[src/rtl/butterfly_pipe.sv]
// ---------------------------------------------------------------------------
// butterfly_pipe
//
// Radix-2 complex butterfly with a 3-stage pipeline:
//   X = A + W*B,  Y = A - W*B
// Optional conjugate twiddle (inverse transform) and an optional halving of
// both results (block-floating-point stage). The results saturate to DATA_W
// bits, and a sticky flag records any clamp.
//
// Stage plan
//   S1 : register A, the scale bit and the four partial products of B*W
//        (W imaginary part already conjugated when i_inverse = 1)
//   S2 : combine the partial products into the complex product, round
//        half-up back to data scale (DATA_W+2 bits)
//   S3 : add/subtract, optional halving, saturation, output registers
//
// Handshake (one rule for the whole block)
//   An input beat is taken on a rising edge where i_valid && o_ready. An
//   output beat is consumed on a rising edge where o_valid && i_ready. The
//   whole pipeline advances on en = !o_valid || i_ready and o_ready = en, so
//   when the output is stalled every stage (data, valid and mode bits)
//   holds and o_data_* stays stable.
//
// Ports
//   clk, rst                      clock, synchronous active-high reset
//   i_data_ra/ca, i_data_rb/cb    operand A (re, im), operand B (re, im)
//   i_twiddle_r/c                 twiddle W (re, im), Q1.FRAC_W
//   i_valid / o_ready             input beat handshake
//   i_inverse                     1 = use conj(W) for this beat
//   i_scale                       1 = halve X and Y for this beat
//   o_data_ra/ca, o_data_rb/cb    X (re, im), Y (re, im)
//   o_valid / i_ready             output beat handshake
//   o_ovf / i_clr_ovf             sticky saturation flag and its clear
// ---------------------------------------------------------------------------
module butterfly_pipe #(
  parameter int DATA_W = 16,
  parameter int TW_W   = 16,
  parameter int FRAC_W = 15
) (
  input  logic                     clk,
  input  logic                     rst,
  input  logic signed [DATA_W-1:0] i_data_ra,
  input  logic signed [DATA_W-1:0] i_data_ca,
  input  logic signed [DATA_W-1:0] i_data_rb,
  input  logic signed [DATA_W-1:0] i_data_cb,
  input  logic signed [TW_W-1:0]   i_twiddle_r,
  input  logic signed [TW_W-1:0]   i_twiddle_c,
  input  logic                     i_valid,
  output logic                     o_ready,
  input  logic                     i_inverse,
  input  logic                     i_scale,
  output logic signed [DATA_W-1:0] o_data_ra,
  output logic signed [DATA_W-1:0] o_data_ca,
  output logic signed [DATA_W-1:0] o_data_rb,
  output logic signed [DATA_W-1:0] o_data_cb,
  output logic                     o_valid,
  input  logic                     i_ready,
  output logic                     o_ovf,
  input  logic                     i_clr_ovf
);

  // Full-precision product width, rounded product width, sum width.
  localparam int PW = DATA_W + TW_W + 2;
  localparam int RW = DATA_W + 2;
  localparam int SW = DATA_W + 3;

  // Half an LSB of the rounded product, for round-half-up.
  localparam logic signed [PW-1:0] RND = PW'(1) << (FRAC_W - 1);

  // Output clamp limits, expressed at sum width.
  localparam logic signed [SW-1:0] SAT_MAX = SW'((64'sd1 <<< (DATA_W - 1)) - 64'sd1);
  localparam logic signed [SW-1:0] SAT_MIN = SW'(-(64'sd1 <<< (DATA_W - 1)));

  // -------------------------------------------------------------------------
  // Global pipeline enable
  // -------------------------------------------------------------------------
  logic en;
  assign en      = !o_valid || i_ready;
  assign o_ready = en;

  // -------------------------------------------------------------------------
  // Helpers
  // -------------------------------------------------------------------------
  // Optional halving with rounding: (v + 1) >>> 1.
  function automatic logic signed [SW-1:0] half_opt(input logic signed [SW-1:0] v,
                                                    input logic               s);
    logic signed [SW-1:0] t;
    t = v + SW'(1);
    return s ? (t >>> 1) : v;
  endfunction

  function automatic logic clamps(input logic signed [SW-1:0] v);
    return (v > SAT_MAX) || (v < SAT_MIN);
  endfunction

  function automatic logic signed [DATA_W-1:0] sat(input logic signed [SW-1:0] v);
    logic signed [DATA_W-1:0] r;
    if (v > SAT_MAX)      r = DATA_W'(SAT_MAX);
    else if (v < SAT_MIN) r = DATA_W'(SAT_MIN);
    else                  r = DATA_W'(v);
    return r;
  endfunction

  // -------------------------------------------------------------------------
  // Stage 1: operands and partial products
  // -------------------------------------------------------------------------
  logic                     v1_q, v1_d;
  logic                     scl1_q, scl1_d;
  logic signed [DATA_W-1:0] ar1_q, ar1_d, ai1_q, ai1_d;
  logic signed [PW-1:0]     pp_rr_q, pp_rr_d;   // br * wr
  logic signed [PW-1:0]     pp_ii_q, pp_ii_d;   // bi * wi_eff
  logic signed [PW-1:0]     pp_ri_q, pp_ri_d;   // br * wi_eff
  logic signed [PW-1:0]     pp_ir_q, pp_ir_d;   // bi * wr

  // One extra bit so that negating the most negative twiddle is exact.
  logic signed [TW_W:0]   wc_ext, wi_eff;
  logic signed [PW-1:0]   br_x, bi_x, wr_x, wi_x;

  always_comb begin
    wc_ext  = {i_twiddle_c[TW_W-1], i_twiddle_c};
    wi_eff  = i_inverse ? -wc_ext : wc_ext;

    br_x    = {{(PW-DATA_W){i_data_rb[DATA_W-1]}}, i_data_rb};
    bi_x    = {{(PW-DATA_W){i_data_cb[DATA_W-1]}}, i_data_cb};
    wr_x    = {{(PW-TW_W){i_twiddle_r[TW_W-1]}}, i_twiddle_r};
    wi_x    = {{(PW-TW_W-1){wi_eff[TW_W]}}, wi_eff};

    // Operands are pre-extended to PW, and every true product needs fewer
    // than PW bits, so keeping the low PW bits of the product is exact.
    pp_rr_d = br_x * wr_x;
    pp_ii_d = bi_x * wi_x;
    pp_ri_d = br_x * wi_x;
    pp_ir_d = bi_x * wr_x;

    v1_d    = i_valid;
    scl1_d  = i_scale;
    ar1_d   = i_data_ra;
    ai1_d   = i_data_ca;
  end

  // -------------------------------------------------------------------------
  // Stage 2: complex product, rounded half-up to data scale
  // -------------------------------------------------------------------------
  logic                     v2_q, v2_d;
  logic                     scl2_q, scl2_d;
  logic signed [DATA_W-1:0] ar2_q, ar2_d, ai2_q, ai2_d;
  logic signed [RW-1:0]     pr2_q, pr2_d, pi2_q, pi2_d;

  logic signed [PW-1:0]     pr_full, pi_full;

  always_comb begin
    pr_full = pp_rr_q - pp_ii_q;
    pi_full = pp_ri_q + pp_ir_q;
    pr2_d   = RW'((pr_full + RND) >>> FRAC_W);
    pi2_d   = RW'((pi_full + RND) >>> FRAC_W);
    v2_d    = v1_q;
    scl2_d  = scl1_q;
    ar2_d   = ar1_q;
    ai2_d   = ai1_q;
  end

  // -------------------------------------------------------------------------
  // Stage 3: sum / difference, optional halving, saturation
  // -------------------------------------------------------------------------
  logic                     v3_q, v3_d;
  logic signed [DATA_W-1:0] xr_q, xr_d, xi_q, xi_d, yr_q, yr_d, yi_q, yi_d;
  logic                     ovf_q, ovf_d;

  logic signed [SW-1:0]     a_r, a_i, p_r, p_i;
  logic signed [SW-1:0]     xs_r, xs_i, ys_r, ys_i;
  logic                     any_clamp;

  always_comb begin
    a_r  = SW'(ar2_q);
    a_i  = SW'(ai2_q);
    p_r  = SW'(pr2_q);
    p_i  = SW'(pi2_q);

    xs_r = half_opt(a_r + p_r, scl2_q);
    xs_i = half_opt(a_i + p_i, scl2_q);
    ys_r = half_opt(a_r - p_r, scl2_q);
    ys_i = half_opt(a_i - p_i, scl2_q);

    xr_d = sat(xs_r);
    xi_d = sat(xs_i);
    yr_d = sat(ys_r);
    yi_d = sat(ys_i);
    v3_d = v2_q;

    any_clamp = clamps(xs_r) || clamps(xs_i) || clamps(ys_r) || clamps(ys_i);

    // Clear first, so a clamp landing in the same cycle wins. Only a valid
    // beat actually moving into S3 may set the flag; bubbles never do.
    ovf_d = ovf_q;
    if (i_clr_ovf) ovf_d = 1'b0;
    if (en && v2_q && any_clamp) ovf_d = 1'b1;
  end

  // -------------------------------------------------------------------------
  // Pipeline registers
  // -------------------------------------------------------------------------
  always_ff @(posedge clk) begin
    if (rst) begin
      v1_q    <= 1'b0;
      scl1_q  <= 1'b0;
      ar1_q   <= '0;
      ai1_q   <= '0;
      pp_rr_q <= '0;
      pp_ii_q <= '0;
      pp_ri_q <= '0;
      pp_ir_q <= '0;
      v2_q    <= 1'b0;
      scl2_q  <= 1'b0;
      ar2_q   <= '0;
      ai2_q   <= '0;
      pr2_q   <= '0;
      pi2_q   <= '0;
      v3_q    <= 1'b0;
      xr_q    <= '0;
      xi_q    <= '0;
      yr_q    <= '0;
      yi_q    <= '0;
      ovf_q   <= 1'b0;
    end else begin
      ovf_q <= ovf_d;
      if (en) begin
        v1_q    <= v1_d;
        scl1_q  <= scl1_d;
        ar1_q   <= ar1_d;
        ai1_q   <= ai1_d;
        pp_rr_q <= pp_rr_d;
        pp_ii_q <= pp_ii_d;
        pp_ri_q <= pp_ri_d;
        pp_ir_q <= pp_ir_d;
        v2_q    <= v2_d;
        scl2_q  <= scl2_d;
        ar2_q   <= ar2_d;
        ai2_q   <= ai2_d;
        pr2_q   <= pr2_d;
        pi2_q   <= pi2_d;
        v3_q    <= v3_d;
        xr_q    <= xr_d;
        xi_q    <= xi_d;
        yr_q    <= yr_d;
        yi_q    <= yi_d;
      end
    end
  end

  // -------------------------------------------------------------------------
  // Outputs
  // -------------------------------------------------------------------------
  assign o_valid   = v3_q;
  assign o_data_ra = xr_q;
  assign o_data_ca = xi_q;
  assign o_data_rb = yr_q;
  assign o_data_cb = yi_q;
  assign o_ovf     = ovf_q;

endmodule

[config.mk]
export PLATFORM = ihp-sg13g2
export DESIGN_NAME = butterfly_pipe
export DESIGN_NICKNAME = d
export VERILOG_FILES = /design/src/rtl/butterfly_pipe.sv
export SDC_FILE = /design/constraint.sdc
export NUM_CORES = 2
export LEC_CHECK = 0
export BUFFER_PORTS_ARGS = -buffer_cell sg13g2_buf_1
export CORE_MARGIN = 20
export CORE_UTILIZATION = 35
export DETAILED_ROUTE_END_ITERATION = 8
export GPL_TIMING_DRIVEN = 1
export PLACE_DENSITY = 0.52
export SLEW_MARGIN = 20
export SYNTH_ARGS = -nofsm -noshare
export SYNTH_HDL_FRONTEND = slang
export SYNTH_SLANG_ARGS = --single-unit
[constraint.sdc]
create_clock -name clk -period 6.5 [get_ports clk]
set_input_delay 0.65 -clock clk [delete_from_list [all_inputs] [get_ports clk]]
set_output_delay 0.65 -clock clk [all_outputs]
set_load 0.03 [all_outputs]
==> results.toml <==
[outcome]
status = "finished, violations left"
failed_checks = "max-fanout violations"

[detailed_routing]
drt_iter0_drc = 5959
wl_metal2_um = 194600
drt-pass1-iter-count = 5
dr.max_layer_used = "Metal5"
wl_metal3_um = 186100
drt_wl_total_um = 411300
drcViolationCount = 0
ant_nets = 0
via_per_inst = 6.377
post_drt_wl_per_cell_um = 30.06
vias = 87245
wl_metal4_um = 28560

[placed_design]
dp_slack_ps = 101.3
dp_hpwl_um = 350300
port_buffers = 169
gp_congestion = 0.5517
dpl-instance-area_um2 = 142700

[sta]
slew_violations = 0
finalCriticalPeriod_ps = 6151
drv_fanout = 1
setup_violations = 0
min_period_over_period_pct = 94.63
hold_violations = 0
worst_hold_slack_ps = 282.1
setup_ws_ps = 349.0
fin_skew_ps = 23.67
setup_tns_ps = 0
fmax_ghz = 0.1626
max_slew_margin_pct = 66.14
rsz0062_at_grt = "false"
worst_pin_slew_ps = 849.1

[die]
die_h_um = 681.9
io_pins = 170
num_rows = 169
die_area_um2 = 464900
core_um2 = 409700
tapCellCount = 0
start_util_pct = 35.20
die_w_um = 681.9

[grt]
grt_overflow = 0
grt_antenna_before_repair = 6
grt_start_max_net_pins = 9
grt_pass1_vias = 82920
grt_pass1_wl_um = 600100
grt_usage_pct = 10.98

[flow_run]
maxCapViolations = 0

[critical_path]
slowest_delay_ps = 240
critPathRequiredTime_ps = 6680
cp_max_fo = 8
worstPathArrival_ps = 6330
critPathKind = "in2reg"
cp-end-kind = "flop"
cp-start-kind = "primary input"
slowest_stage = "nor3_1"

[yosys]
synth.distinct_cells = 42
synthCells = 13528
ys_ff_latch = 298
yosysWarnings = 1
synth_xor_area_share_pct = 24.15
synthMuxAreaShare_pct = 1.060
synth-seq-area-share_pct = 10.12
synth_comb_area_leader = "simple AND/OR/NAND/NOR gates"
synth_compound_area_share_pct = 22.17
synthSimpleGateAreaFrac_pct = 30.67
syn_avg_cell_area_um2 = 10.66
synth_area_um2 = 144200

[final_layout]
post-route-util_pct = 35.42
final_nets = 13779
final_cell_mix = "2178 x nand2_1, 1811 x xnor2_1, 1462 x o21ai_1, 1332 x buf_1, 1281 x nor2_1"
stdcell_area_um2 = 145100
drive_gt1_share_pct = 1.915
area_growth_syn_to_layout_pct = 0.6140
layout_commonest_cell = "nand2_1"

[cts]
cts_max_path_buffers = 3
clk_latency_ps = 320
cts.clk_slew.worst_paths_ps = 30
cts_root_buf = "buf_16"
numCtsBuffers = 47
cts_htree_levels = 3
cts_sinks = 298
cts_tree = "done"

[power]
vdd_ir_drop_max_mv = 19.79
powerDensity_nw_per_um2 = 247.5
leakagePower_nw = 16860

[min_path]
hold_path_class = "reg2reg"
[where the power goes]
part / internal (W) / total [W] / switching [W]
clock network: 0.00110 / 0.00175 / 0.000640
registers: 0.00369 / 0.00408 / 0.000388
logic: 0.0122 / 0.0301 / 0.0179
[sequential cells by signal (all words and copies together) (netlist names), 16 cells and up]
signal     count
pp_ii_q       32
pp_ir_q       32
pp_ri_q       32
pp_rr_q       32
pi2_q         18
pr2_q         18
ai1_q         16
ai2_q         16
ar1_q         16
ar2_q         16
o_data_ca     16
o_data_cb     16
o_data_ra     16
o_data_rb     16
[repair_timing]
action,4_1_cts,5_1_grt
setup buffers,0,10
gates resized for setup,0,2
endpoints found under the setup margin,0,11
hold buffers,0,0
[routing by layer]
metal	vias up	track usage, %
Metal5	-	0.04615
Metal4	119	0.8181
Metal3	2991	18.30
Metal2	40042	25.44
Metal1	44093	-
[cells in the mapped netlist, drive strengths merged]
cell	instances	area, µm²
xnor2	1811	26290
nand4	87	947.1
inv	373	2041
dfrbpq	298	14600
nand3b	30	381.0
a221oi	210	3048
a21oi	1022	9348
or3	34	431.8
nor4	42	533.4
and3	54	685.8
a22oi	296	3211
nor2b	223	2030
o21ai	1462	13260
nor2	1295	9449
nand2b	327	2967
mux4	1	38.10
xor2	588	8535
buf	1682	14990
tiehi	1	7.258
and4	17	246.8
or4	10	145.2
and2	329	2987
or2	284	2576
nand2	2183	15860
nor3	242	2253
mux2	82	1490
nand3	301	2731
a21o	244	3101
[cell families after synthesis]
family	Yosys count
simple gates	5458
compound gates	3234
xor+xnor	2399
buf+inv	2055
flops	298
mux	83
other cells	1
[layout make-up]
class                      instances  area, µm²
antenna                            4      21.77
clock buffer                      49       2223
clock inverter                     2      18.14
fill                           28400     264600
inverter                         373       2041
multi-input combinational      11174     112600
sequential                       298      14600
tie                              298       2163
timing repair buffer            1484      11460
[final timing paths]
check | start | to | slack (ps) | cells past startpoint
min reg2reg | o_data_ca[14]$_SDFFE_PP0P_ | o_data_ca[14]$_SDFFE_PP0P_ | 280 | 2
max | i_twiddle_c[1] | pp_ii_q[31]$_SDFFE_PP0P_ | 350 | 40
min | o_data_ca[14]$_SDFFE_PP0P_ | o_data_ca[14]$_SDFFE_PP0P_ | 280 | 2
max reg2reg | pr2_q[1]$_SDFFE_PP0P_ | o_data_rb[1]$_SDFFE_PP0P_ | 1010 | 33
[worst max-delay path: cells and delay by family]
family	cells	cell delay (ps)
AOI/OAI and AO/OA	17	2290
and+or+nand+nor	11	1480
buffers and inverters	8	1360
xor gates and xnor gates	4	550
[per-stage QoR]
| stage | power, W | cells |
|---|---|---|
| after global routing | 0.03961 | 13679 |
| after detailed placement | 0.03443 | 13617 |
| after CTS | 0.03632 | 13668 |
| final | 0.03591 | 13682 |
| after floorplan | 0.02620 | 13825 |
| after global placement | 0.03439 | 13617 |
Note: power is estimated with default switching activity, not from simulation.
